File: src/rtl/cpu_pkg.sv
// rtl/cpu_pkg.sv - shared constants and types for the ID/EX boundary
// Purpose: ALU control codes, alu_op encodings, funct7/funct3 values and the
//          packed control record latched in ID/EX.
// Ports:   none (package).
package cpu_pkg;

   // 4-bit ALU control codes understood by the unchanged EX-stage ALU
   localparam logic [3:0] ALU_AND = 4'b0000;
   localparam logic [3:0] ALU_SLL = 4'b0001;
   localparam logic [3:0] ALU_ADD = 4'b0010;
   localparam logic [3:0] ALU_SRA = 4'b0101;
   localparam logic [3:0] ALU_SUB = 4'b0110;
   localparam logic [3:0] ALU_XOR = 4'b1000;
   localparam logic [3:0] ALU_MUL = 4'b1010;

   typedef enum logic [1:0] {
      ALU_OP_MEM    = 2'b00,
      ALU_OP_BRANCH = 2'b01,
      ALU_OP_RTYPE  = 2'b10,
      ALU_OP_ITYPE  = 2'b11
   } alu_op_e;

   localparam logic [6:0] F7_BASE = 7'b0000000;
   localparam logic [6:0] F7_ALT  = 7'b0100000;
   localparam logic [6:0] F7_MUL  = 7'b0000001;

   localparam logic [2:0] F3_ADD = 3'b000;
   localparam logic [2:0] F3_SLL = 3'b001;
   localparam logic [2:0] F3_XOR = 3'b100;
   localparam logic [2:0] F3_SR  = 3'b101;
   localparam logic [2:0] F3_AND = 3'b111;

   // Width-independent latched control; the data words and register
   // addresses are kept beside it so XLEN/RA_W stay parameters of the stage.
   typedef struct packed {
      logic [3:0] alu_ctrl;
      logic       alu_src;
      logic       reg_write;
      logic       mem_read;
      logic       mem_write;
      logic       mem_to_reg;
   } id_ex_t;

   // All-zero entry: no writes, no memory access, alu_ctrl AND
   localparam id_ex_t ID_EX_BUBBLE = '0;

endpackage

File: src/rtl/alu_ctrl_dec.sv
// rtl/alu_ctrl_dec.sv - alu_op/funct7/funct3 to 4-bit ALU control decoder
// Purpose: pure combinational decode, evaluated on the ID-side fields and
//          stored at capture time.
// Ports:   alu_op_i   in  2  operation class (mem/branch/R/I)
//          funct7_i   in  7  instruction funct7
//          funct3_i   in  3  instruction funct3
//          alu_ctrl_o out 4  ALU control code
module alu_ctrl_dec
   import cpu_pkg::*;
(
   input  logic [1:0] alu_op_i,
   input  logic [6:0] funct7_i,
   input  logic [2:0] funct3_i,
   output logic [3:0] alu_ctrl_o
);

   always_comb begin
      alu_ctrl_o = ALU_ADD;
      case (alu_op_e'(alu_op_i))
         ALU_OP_MEM:    alu_ctrl_o = ALU_ADD;
         ALU_OP_BRANCH: alu_ctrl_o = ALU_SUB;
         ALU_OP_RTYPE: begin
            case ({funct7_i, funct3_i})
               {F7_BASE, F3_ADD}: alu_ctrl_o = ALU_ADD;
               {F7_ALT,  F3_ADD}: alu_ctrl_o = ALU_SUB;
               {F7_MUL,  F3_ADD}: alu_ctrl_o = ALU_MUL;
               {F7_BASE, F3_XOR}: alu_ctrl_o = ALU_XOR;
               {F7_BASE, F3_SLL}: alu_ctrl_o = ALU_SLL;
               {F7_BASE, F3_AND}: alu_ctrl_o = ALU_AND;
               default:           alu_ctrl_o = ALU_ADD;
            endcase
         end
         ALU_OP_ITYPE: begin
            // funct7 only qualifies the shift; for addi it is immediate bits
            if (funct3_i == F3_SR && funct7_i == F7_ALT) begin
               alu_ctrl_o = ALU_SRA;
            end else begin
               alu_ctrl_o = ALU_ADD;
            end
         end
         default: alu_ctrl_o = ALU_ADD;
      endcase
   end

endmodule

File: src/rtl/id_ex_stage.sv
// rtl/id_ex_stage.sv - ID/EX pipeline register with forwarding and hazard detect
// Purpose: latches decoded operands/control, decodes ALU control at capture,
//          resolves operand forwarding and requests load-use stalls.
// Config:  FORWARDING_EN defined   -> EX/MEM and MEM/WB forwarding muxes,
//                                     stall only on load-use.
//          FORWARDING_EN undefined -> operands from latched data, stall on
//                                     any RAW against EX or MEM producers.
// Ports:   clk_i, rst_i (sync, active-high), hold_i, flush_i
//          id_*        decoded operands, addresses, funct fields, controls
//          mem_*/wb_*  writeback info of the EX/MEM and MEM/WB stages
//          stall_o     load-use stall request to PC and IF/ID
//          alu_data1_o/alu_data2_o/alu_ctrl_o  ALU inputs
//          ex_store_data_o, ex_rd_o, ex_*_o    registered data/control to EX/MEM
module id_ex_stage
   import cpu_pkg::*;
#(
   parameter int XLEN = 32,
   parameter int RA_W = 5
) (
   input  logic            clk_i,
   input  logic            rst_i,
   input  logic            hold_i,
   input  logic            flush_i,
   input  logic [XLEN-1:0] id_rs1_data_i,
   input  logic [XLEN-1:0] id_rs2_data_i,
   input  logic [XLEN-1:0] id_imm_i,
   input  logic [RA_W-1:0] id_rs1_i,
   input  logic [RA_W-1:0] id_rs2_i,
   input  logic [RA_W-1:0] id_rd_i,
   input  logic [6:0]      id_funct7_i,
   input  logic [2:0]      id_funct3_i,
   input  logic [1:0]      id_alu_op_i,
   input  logic            id_alu_src_i,
   input  logic            id_reg_write_i,
   input  logic            id_mem_read_i,
   input  logic            id_mem_write_i,
   input  logic            id_mem_to_reg_i,
   input  logic [RA_W-1:0] mem_rd_i,
   input  logic            mem_reg_write_i,
   input  logic [XLEN-1:0] mem_alu_result_i,
   input  logic [RA_W-1:0] wb_rd_i,
   input  logic            wb_reg_write_i,
   input  logic [XLEN-1:0] wb_data_i,
   output logic            stall_o,
   output logic [XLEN-1:0] alu_data1_o,
   output logic [XLEN-1:0] alu_data2_o,
   output logic [3:0]      alu_ctrl_o,
   output logic [XLEN-1:0] ex_store_data_o,
   output logic [RA_W-1:0] ex_rd_o,
   output logic            ex_reg_write_o,
   output logic            ex_mem_read_o,
   output logic            ex_mem_write_o,
   output logic            ex_mem_to_reg_o
);

   logic [XLEN-1:0] rs1_data_q, rs1_data_d;
   logic [XLEN-1:0] rs2_data_q, rs2_data_d;
   logic [XLEN-1:0] imm_q, imm_d;
   logic [RA_W-1:0] rs1_q, rs1_d;
   logic [RA_W-1:0] rs2_q, rs2_d;
   logic [RA_W-1:0] rd_q, rd_d;
   id_ex_t          ctrl_q, ctrl_d;

   logic [3:0]      dec_alu_ctrl;
   logic            hazard;
   logic [XLEN-1:0] rs1_fwd, rs2_fwd;

   alu_ctrl_dec u_alu_ctrl_dec (
      .alu_op_i   (id_alu_op_i),
      .funct7_i   (id_funct7_i),
      .funct3_i   (id_funct3_i),
      .alu_ctrl_o (dec_alu_ctrl)
   );

   // x0 is never a producer, so rd==0 never raises a hazard
   logic id_uses_ex_rd;
   assign id_uses_ex_rd = (rd_q != '0) && (rd_q == id_rs1_i || rd_q == id_rs2_i);

`ifdef FORWARDING_EN
   // Only a load still in EX cannot be forwarded in time
   assign hazard = ctrl_q.mem_read && id_uses_ex_rd;

   always_comb begin
      rs1_fwd = rs1_data_q;
      if (mem_reg_write_i && mem_rd_i != '0 && mem_rd_i == rs1_q) begin
         rs1_fwd = mem_alu_result_i;
      end else if (wb_reg_write_i && wb_rd_i != '0 && wb_rd_i == rs1_q) begin
         rs1_fwd = wb_data_i;
      end
   end

   always_comb begin
      rs2_fwd = rs2_data_q;
      if (mem_reg_write_i && mem_rd_i != '0 && mem_rd_i == rs2_q) begin
         rs2_fwd = mem_alu_result_i;
      end else if (wb_reg_write_i && wb_rd_i != '0 && wb_rd_i == rs2_q) begin
         rs2_fwd = wb_data_i;
      end
   end
`else
   // Without forwarding, any producer in EX or MEM blocks the consumer;
   // the register file write-through covers the WB stage.
   logic id_uses_mem_rd;
   assign id_uses_mem_rd = (mem_rd_i != '0) && (mem_rd_i == id_rs1_i || mem_rd_i == id_rs2_i);
   assign hazard = (ctrl_q.reg_write && id_uses_ex_rd) || (mem_reg_write_i && id_uses_mem_rd);

   assign rs1_fwd = rs1_data_q;
   assign rs2_fwd = rs2_data_q;

   logic unused_fwd;
   assign unused_fwd = ^{mem_alu_result_i, wb_rd_i, wb_reg_write_i, wb_data_i, rs1_q, rs2_q};
`endif

   // A frozen or squashed pipeline must not also ask upstream to stall
   assign stall_o = hazard && !hold_i && !flush_i;

   always_comb begin
      rs1_data_d = rs1_data_q;
      rs2_data_d = rs2_data_q;
      imm_d      = imm_q;
      rs1_d      = rs1_q;
      rs2_d      = rs2_q;
      rd_d       = rd_q;
      ctrl_d     = ctrl_q;
      if (!hold_i) begin
         if (flush_i || stall_o) begin
            rs1_data_d = '0;
            rs2_data_d = '0;
            imm_d      = '0;
            rs1_d      = '0;
            rs2_d      = '0;
            rd_d       = '0;
            ctrl_d     = ID_EX_BUBBLE;
         end else begin
            rs1_data_d        = id_rs1_data_i;
            rs2_data_d        = id_rs2_data_i;
            imm_d             = id_imm_i;
            rs1_d             = id_rs1_i;
            rs2_d             = id_rs2_i;
            rd_d              = id_rd_i;
            ctrl_d.alu_ctrl   = dec_alu_ctrl;
            ctrl_d.alu_src    = id_alu_src_i;
            ctrl_d.reg_write  = id_reg_write_i;
            ctrl_d.mem_read   = id_mem_read_i;
            ctrl_d.mem_write  = id_mem_write_i;
            ctrl_d.mem_to_reg = id_mem_to_reg_i;
         end
      end
   end

   always_ff @(posedge clk_i) begin
      if (rst_i) begin
         rs1_data_q <= '0;
         rs2_data_q <= '0;
         imm_q      <= '0;
         rs1_q      <= '0;
         rs2_q      <= '0;
         rd_q       <= '0;
         ctrl_q     <= ID_EX_BUBBLE;
      end else begin
         rs1_data_q <= rs1_data_d;
         rs2_data_q <= rs2_data_d;
         imm_q      <= imm_d;
         rs1_q      <= rs1_d;
         rs2_q      <= rs2_d;
         rd_q       <= rd_d;
         ctrl_q     <= ctrl_d;
      end
   end

   assign alu_data1_o     = rs1_fwd;
   assign alu_data2_o     = ctrl_q.alu_src ? imm_q : rs2_fwd;
   assign alu_ctrl_o      = ctrl_q.alu_ctrl;
   assign ex_store_data_o = rs2_fwd;
   assign ex_rd_o         = rd_q;
   assign ex_reg_write_o  = ctrl_q.reg_write;
   assign ex_mem_read_o   = ctrl_q.mem_read;
   assign ex_mem_write_o  = ctrl_q.mem_write;
   assign ex_mem_to_reg_o = ctrl_q.mem_to_reg;

endmodule

File: config.mk
export PLATFORM = asap7
export DESIGN_NAME = id_ex_stage
export DESIGN_NICKNAME = d
export VERILOG_FILES = /design/src/rtl/cpu_pkg.sv /design/src/rtl/alu_ctrl_dec.sv /design/src/rtl/id_ex_stage.sv
export SDC_FILE = /design/constraint.sdc
export NUM_CORES = 1
export LEC_CHECK = 0
export BUFFER_PORTS_ARGS = -buffer_cell BUFx2_ASAP7_75t_R
export CAP_MARGIN = 20
export CORE_MARGIN = 1
export CORE_UTILIZATION = 41
export CORNER = TC
export CTS_CLUSTER_SIZE = 8
export DETAILED_ROUTE_END_ITERATION = 8
export PLACE_DENSITY = 0.78
export SYNTH_ARGS = -nofsm -noshare
export SYNTH_HDL_FRONTEND = slang
export SYNTH_SLANG_ARGS = --single-unit
File: constraint.sdc
# times in ps, capacitances in fF
create_clock -name clk_i -period 270 [get_ports clk_i]
set_input_delay 40.5 -clock clk_i [delete_from_list [all_inputs] [get_ports clk_i]]
set_output_delay 40.5 -clock clk_i [all_outputs]
set_load 10 [all_outputs]
# Word level (Yosys, flattened, before mapping)
# Cells that the tools add are included.
# totals
regBits	110
out_inout_bits	110
word_cells	49
# classes
eq_ne	14
mux	9
n_reduce_logical	16
# ops
operator	n
$mux W32	4
$eq A10 B3 Y1 const B	2
$eq A5 B5 Y1	4
$pmux W4 S5	1
$pmux W4 S4	1
$eq A10 B1 Y1 const B	1
$eq A10 B4 Y1 const B	1
$eq A10 B9 Y1 const B	1
$reduce_bool A5 Y1	2
$mux W9	1
$eq A7 B6 Y1 const B	1
$logic_and A1 B1 Y1	7
$mux W5	1
$eq A2 B2 Y1 const B	2
$logic_or A1 B1 Y1	4
$eq A3 B3 Y1 const B	1
$mux W3	1
$eq A2 B1 Y1 const B	1
$logic_not A1 Y1	2
$logic_not A2 Y1	1

# Depth between registers and ports, before layout
# Gate-level depths: netlist (run 1).
# logic_depth
word_depth	9
ltp_mapped	8

# By module
# A second synthesis (run 1) with hierarchy kept.
# hier_totals
hier_cells	501
hier_area_um2	67.010
# modules_own_cells
module	instances	cells_each	area_each_um2
id_ex_stage	1	478	64.896
alu_ctrl_dec	1	23	2.114

# Least setup slack after synthesis (run 1)
# No wires, ideal clock.
# synth_path
path_type	reg-to-reg
start	register rd_q[4] (netlist: ex_rd_o[4])
end	register rs2_data_q[14] (netlist: ex_store_data_o[14])
setup_ps	6.6
t_arrival_ps	288.5
required_ps	263.4
path_slack_ps	-25.0
path_stages_with_launch	9
n_path_buf	3
synth_period_minus_slack_ps	295.0
cell_sequence	DFFHQNx1 XNOR2x2 OR5x1 AO221x1 AND3x2 BUFx6f BUFx12f BUFx12f AO32x1
# synth_between
elab_chain_len	9
word_cells_on_any_way	11
cone_classes	2 x eq/ne; 1 x mux; 8 x reduce/logical
# synth_lines
element	line	source
start, declared	id_ex_stage.sv:61	logic [RA_W-1:0] rd_q, rd_d;
start signal, assigned	id_ex_stage.sv:166	rd_q <= rd_d;
$eq A5 B5 Y1	id_ex_stage.sv:77	assign id_uses_ex_rd = (rd_q != '0) && (rd_q == id_rs1_i || rd_q == id_rs2_i);
$logic_or A1 B1 Y1	id_ex_stage.sv:77	
$logic_and A1 B1 Y1 (*)	id_ex_stage.sv:77	
$logic_and A1 B1 Y1 (*)	id_ex_stage.sv:105	assign hazard = (ctrl_q.reg_write && id_uses_ex_rd) || (mem_reg_write_i && id_uses_mem_rd);
$logic_or A1 B1 Y1 (*)	id_ex_stage.sv:105	
$logic_and A1 B1 Y1 (*) (2 in series)	id_ex_stage.sv:115	assign stall_o = hazard && !hold_i && !flush_i;
$logic_or A1 B1 Y1 (*)	id_ex_stage.sv:126	if (flush_i || stall_o) begin
$mux W32 (*)	id_ex_stage.sv:126	
end signal, assigned	id_ex_stage.sv:162	rs2_data_q <= rs2_data_d;
end, declared	id_ex_stage.sv:57	logic [XLEN-1:0] rs2_data_q, rs2_data_d;
# Mark *: on every way between the ends. The rest lies on a longest branch, timed or not.
# A chain may end at the register's enable or synchronous reset.

# Worst setup path after layout (run 1)
# layout_path
start	register rd_q[1] (netlist: ex_rd_o[1])
end	output port stall_o
# layout_between
elab_chain_len	7
word_cells_on_any_way	9
cone_classes	2 x eq/ne; 7 x reduce/logical
# layout_lines
element	line	source
$eq A5 B5 Y1	id_ex_stage.sv:77	
$logic_or A1 B1 Y1	id_ex_stage.sv:77	
$logic_and A1 B1 Y1 (*)	id_ex_stage.sv:77	
$logic_and A1 B1 Y1 (*)	id_ex_stage.sv:105	
$logic_or A1 B1 Y1 (*)	id_ex_stage.sv:105	
$logic_and A1 B1 Y1 (*) (2 in series)	id_ex_stage.sv:115	
end, declared	id_ex_stage.sv:44	output logic stall_o,
# Marks and branches as above.

==> impl_metrics.ini, run 1 <==
[status]
status = finished, violations left
failed_checks = setup timing

[placed_design]
placed_area_um2 = 85.88
io_buffers = 247
hpwl_mm = 1.249
gp_congestion = 0.5624

[global_routing]
globalRouteTotalUtil_pct = 11.46
grt_max_degree = 66
grt_overflow = 0
grt_pass1_wl_mm = 3.247
grt_pass1_vias = 6343

[routing]
wl_m3_mm = 1.031
via_per_inst = 6.968
detail-route-antenna-nets = 0
wl_m4_um = 274
first_iter_violations = 224
drtPass1Iterations = 4
vias = 6843
totalWireLength_mm = 2.174
avgRoutedWirePerCell_um = 2.214
drc = 0
wl_m2_um = 719

[die]
rows = 47
dieWidth_um = 14.85
fp.dieArea_um2 = 220.5
die_h_um = 14.85
ioPinCount = 318
initial_core_util_pct = 41.68
core_um2 = 162.4

[synthesis]
synth_xor_area_share_pct = 5.212
synth_comb_area_leader = compound AO/OA/AOI/OAI gates
synth-warning-count = 1
syn-num-nets = 717
yosysSeqAreaShare_pct = 47.38
synth_compound_area_share_pct = 25.37
synth_seq_cells = 110
syn_area_per_cell_um2 = 0.1330
synth_area_um2 = 67.70
synth_cell_types = 25
synthAdderAreaFrac_pct = 0
synthCells = 509
synth-simple-area-share_pct = 8.615

[pwr]
power_uw = 1165
intPower_uw = 811.7
p_leak_uw = 0.1136
p_sw_uw = 353.2
comb_power_share_pct = 28.4
vdd_drop_max_mv = 3.403
clkPwrFrac_pct = 27.5
seq_power_share_pct = 44.2
power.density_mw_per_mm2 = 10760
sw_frac_of_total_pct = 30.32

[worst_setup_path]
start_kind = register
cp_data_arrival_time_ps = 316
cp-startpoint = ex_rd_o[1]$_SDFFE_PP0N_
r2r-start = ex_rd_o[1]$_SDFFE_PP0N_
cp_data_required_time_ps = 230
cp-end-kind = output pin
crit_type = register to output pin
crit_fanout = 4

[cts]
cts_tree = built
numCtsBuffers = 9
cts_htree_levels = 3
clock_sinks = 110
clkTransAtPathRegs_ps = 32
clockBufferDepth = 2
clock_latency_ps = 68
cts_root_buffer = BUFx4

[cells_and_area]
antenna_cells = 0
mostFrequentLayoutCells = 328 x BUFx2, 118 x INVx1, 109 x AO32x1, 109 x DFFHQNx1, 57 x BUFx6f
area_delta_synth_final_pct = 59.94
design_area_um2 = 108.3
drive_gt1_share_pct = 57.77
final_util_pct = 66.67
final_nets = 1092
layout_commonest_cell = BUFx2

[timing]
fin_crit_ps = 356.2
hold_ws_ps = 3.909
timing.final.ws_setup_ps = -86.24
rsz0062_at_grt = true
worst_clock_skew_ps = 5.073
slew_violations = 0
fmax_ghz = 2.807
min_period_over_period_pct = 131.9
slew-limit-headroom_pct = 41.15
tightestPinTransition_ps = 188.3
setup_viol_count_final = 142
tns_ps = -6239
hold_viol_final = 0

[min_path]
hold_path.class = primary input to register
holdCritStartpoint = id_rs1_data_i[27]

[flow_run]
maxCapViolCount = 0
## critical path: stages, from the launching register on
cell      delay (ps)
DFFHQNx1          71
XNOR2x2           41
OR5x1             45
AO221x1           36
AOI211x1          22
BUFx6f            31
## cell type report
class | instances | area (µm²)
clock buffers | 13 | 2.070
clock inverters | 2 | 0.3937
fillers | 687 | 54.14
inverters | 119 | 5.220
multi-input cells | 235 | 28.62
flip-flops and latches | 110 | 32.09
well taps | 94 | 2.741
repair buffers | 409 | 37.14
## through the flow
stage / setup slack [ps] / instances
finish: -86.24 / 982
global route: -98.08 / 982
CTS: -87.04 / 968
detailed placement: -27.15 / 813
global placement: -26.18 / 813
floorplan: -22.82 / 509
## power by group through the flow
stage                     clock (µW)  combinational (µW)  sequential, µW
after floorplan                    0                 180             532
after global placement             0                 248             533
after detailed placement           0                 249             533
after CTS                        322                 322             514
after global routing             334                 340             515
final                            320                 330             514
## worst paths after layout
check                                  to  slack [ps]  cells past startpoint
max reg2reg        imm_q[29]$_SDFFE_PP0N_         -55                      8
min reg2reg    alu_ctrl_o[3]$_SDFFE_PP0N_          66                      2
min          alu_data1_o[27]$_SDFFE_PP0N_           4                      3
max                               stall_o         -86                      5
## Yosys cell counts (all sizes together)
cell type | n | area (µm²)
BUF | 47 | 3.878
AOI22 | 1 | 0.1458
AND4 | 2 | 0.2041
OR5 | 10 | 1.166
INV | 119 | 5.205
AO21 | 4 | 0.3499
AO32 | 109 | 12.71
OR3 | 2 | 0.1750
AND2 | 2 | 0.1750
AO221 | 1 | 0.1458
NOR3 | 2 | 0.3208
OA33 | 1 | 0.1458
OR4 | 3 | 0.3062
DFFHQN | 110 | 32.08
AOI211 | 1 | 0.1750
AND3 | 2 | 0.1895
XNOR2 | 12 | 1.925
AND5 | 2 | 0.2333
NAND2 | 35 | 3.062
XOR2 | 10 | 1.604
OA21 | 32 | 3.266
OAI21 | 2 | 0.2333
## timing repair
action,CTS,global route
endpoints found under the hold margin,106,7
gates cloned,21,7
pin swaps,21,18
setup buffers,13,7
hold buffers,106,7
endpoints found under the setup margin,142,142
resized for setup,184,35
## state kept, by name (all words and copies together) (netlist names)
signal	count
ctrl_q	1
ex_rd_o	5
alu_ctrl_o	4
ex_mem_write_o	1
ex_mem_read_o	1
ex_store_data_o	32
imm_q	32
ex_mem_to_reg_o	1
alu_data1_o	32
ex_reg_write_o	1
## per-layer routing
layer | part of all wire (%) | vias up | global-route usage, %
M7 | 0 | - | 0
M6 | 0 | 0 | 0
M5 | 6.9 | 0 | 5.779
M4 | 13 | 156 | 4.107
M3 | 47 | 604 | 22.00
M2 | 33 | 3538 | 24.40
M1 | - | 2545 | -
## cell families (layout without fill, tap and decap cells)
group | after synthesis | after routing
buffers and inverters | 166 | 543
AO/OA/AOI/OAI | 151 | 151
flip-flops | 110 | 110
AND/OR/NAND/NOR | 60 | 62
XOR/XNOR | 22 | 22
No activity file was read; power rests on OpenSTA's default activity.
==> run 2: changes to the inputs <==
Settings changed: ABC_CLOCK_PERIOD_IN_PS set to 270, PLACE_DENSITY 0.78 to not set, PLACE_DENSITY_LB_ADDON set to 0.12.
==> impl_metrics.ini, run 2 (same netlist as run 1, synthesis figures left out) <==
[die]
dieWidth_um = 14.85
initial_core_util_pct = 41.68
ioPinCount = 318
fp.dieArea_um2 = 220.5
core_um2 = 162.4
die_h_um = 14.85
rows = 47

[pwr]
vdd_drop_max_mv = 3.384
power_uw = 1130
power.density_mw_per_mm2 = 10690
intPower_uw = 789.0
seq_power_share_pct = 45.5
comb_power_share_pct = 28.5
clkPwrFrac_pct = 26.0
sw_frac_of_total_pct = 30.18
p_leak_uw = 0.1088
p_sw_uw = 341.1

[timing]
fmax_ghz = 2.850
slew_violations = 0
fin_crit_ps = 350.9
slew-limit-headroom_pct = 34.34
tightestPinTransition_ps = 210.1
setup_viol_count_final = 142
tns_ps = -5705
timing.final.ws_setup_ps = -80.92
hold_viol_final = 0
min_period_over_period_pct = 130.0
worst_clock_skew_ps = 5.029
rsz0062_at_grt = true

[status]
status = finished, violations left
failed_checks = setup timing

[global_routing]
gr-max-usage-layer = M2
m2_usage_pct = 23.48
globalRouteTotalUtil_pct = 11.29
grtUsagem3_pct = 22.31
grt_pass1_wl_mm = 3.205
grt_max_degree = 112
use_m4_pct = 3.702
grt_overflow = 0
grt_pass1_vias = 6435

[worst_setup_path]
start_kind = register
cp-end-kind = output pin
crit_fanout = 4
crit_slowest_cell = DFFHQNx1
cp_data_required_time_ps = 230
crit_chain = XNOR2x2, OR5x1, AO221x1, AOI211x1, BUFx6f
critPathMaxStageDelay_ps = 70
crit_type = register to output pin
cp_data_arrival_time_ps = 310

[placed_design]
gp_congestion = 0.5622
io_buffers = 247
hpwl_mm = 1.303
placed_area_um2 = 86.14

[cts]
numCtsBuffers = 9
clock_sinks = 110
clkTransAtPathRegs_ps = 31
cts_root_buffer = BUFx4
clock_latency_ps = 67
cts_tree = built
clockBufferDepth = 2
cts_htree_levels = 3

[cells_and_area]
mostFrequentLayoutCells = 321 x BUFx2, 118 x INVx1, 109 x AO32x1, 109 x DFFHQNx1, 50 x BUFx6f
drive_gt1_share_pct = 57.06
n_fill_cell = 806
final_nets = 1075
area_delta_synth_final_pct = 56.21
antenna_cells = 0
design_area_um2 = 105.7
layout_commonest_cell = BUFx2

[routing]
detail-route-antenna-nets = 0
drtPass1Iterations = 4
totalWireLength_mm = 2.030
drc = 0
via_per_inst = 6.707
first_iter_violations = 146
vias = 6472
avgRoutedWirePerCell_um = 2.104

[min_path]
hold_path.class = primary input to register

[flow_run]
maxCapViolCount = 0
## run 2: changes by cell type in the layout (fill, tap and decap cells not counted)
| cell | before | now |
|---|---|---|
| BUFx4f | 0 | 1 |
| BUFx16f | 0 | 1 |
| BUFx2 | 328 | 321 |
| BUFx3 | 9 | 8 |
| NAND2x1 | 8 | 7 |
| BUFx12f | 16 | 12 |
| NAND2x2 | 27 | 28 |
| BUFx10 | 1 | 3 |
| BUFx24 | 2 | 1 |
| CKINVDCx5p33 | 1 | 0 |
| BUFx6f | 57 | 50 |
## run 2: worst paths after layout
kind                                                 start                               end  slack (ps)  cells past startpoint
worst max register to register     ex_rd_o[4]$_SDFFE_PP0N_   ex_store_data_o[2]$_SDFFE_PP0N_         -57                      8
worst max-delay path               ex_rd_o[0]$_SDFFE_PP0N_                           stall_o         -81                      5
worst min-delay path                     id_rs2_data_i[23]  ex_store_data_o[23]$_SDFFE_PP0N_           4                      3
worst min register to register  alu_ctrl_o[3]$_SDFFE_PP0N_        alu_ctrl_o[3]$_SDFFE_PP0N_          66                      2
## run 2: final cells by class
cell class                 count  area, µm²  area share (%)
clock buffer                  14      1.954           1.848
tap                           94      2.741           2.592
multi-input combinational    235      28.68           27.12
timing repair buffer         392      34.99           33.09
clock inverter                 1    0.07290         0.06894
inverter                     119      5.220           4.936
sequential                   110      32.09           30.35
## run 2: layer usage
metal  routed length, µm  vias to the layer above
M4                   196                      154
M7                     0                        -
M6                     0                        0
M3                   964                      495
M5                   145                        0
M1                     -                     2511
M2                   724                     3312
## run 2: metrics by stage
stage / instances / hold slack [ps] / setup slack (ps) / util, %
after floorplan: 509 / 47.13 / -22.82 / -
after global routing: 965 / 0.07187 / -93.51 / 65.11
after detailed placement: 816 / 59.70 / -30.34 / 53.04
after global placement: 816 / 59.78 / -27.52 / 53.04
after CTS: 968 / 2.378 / -83.90 / 65.42
final: 965 / 4.292 / -80.92 / 65.11
## run 2: worst max-delay path, delay by kind of cell (launching register included)
family / cells / cell delay [ps]
DFF: 1 / 70
AOI/OAI and AO/OA: 2 / 56
and+or+nand+nor: 1 / 46
xor gates and xnor gates: 1 / 41
buffers and inverters: 1 / 30
## run 2: power groups by stage
stage	combinational (µW)	sequential (µW)	clock (µW)
floorplan	180	532	0
global placement	249	533	0
detailed placement	250	534	0
CTS	324	514	297
global route	332	515	309
finish	322	514	294
## run 2: timing repair
item | CTS | global route
pin swaps | 32 | 16
hold buffers | 106 | 0
setup buffers | 11 | 2
gates resized for setup | 188 | 6
setup endpoints to repair | 142 | 143
gates cloned | 20 | 0
hold endpoints to repair | 106 | 0
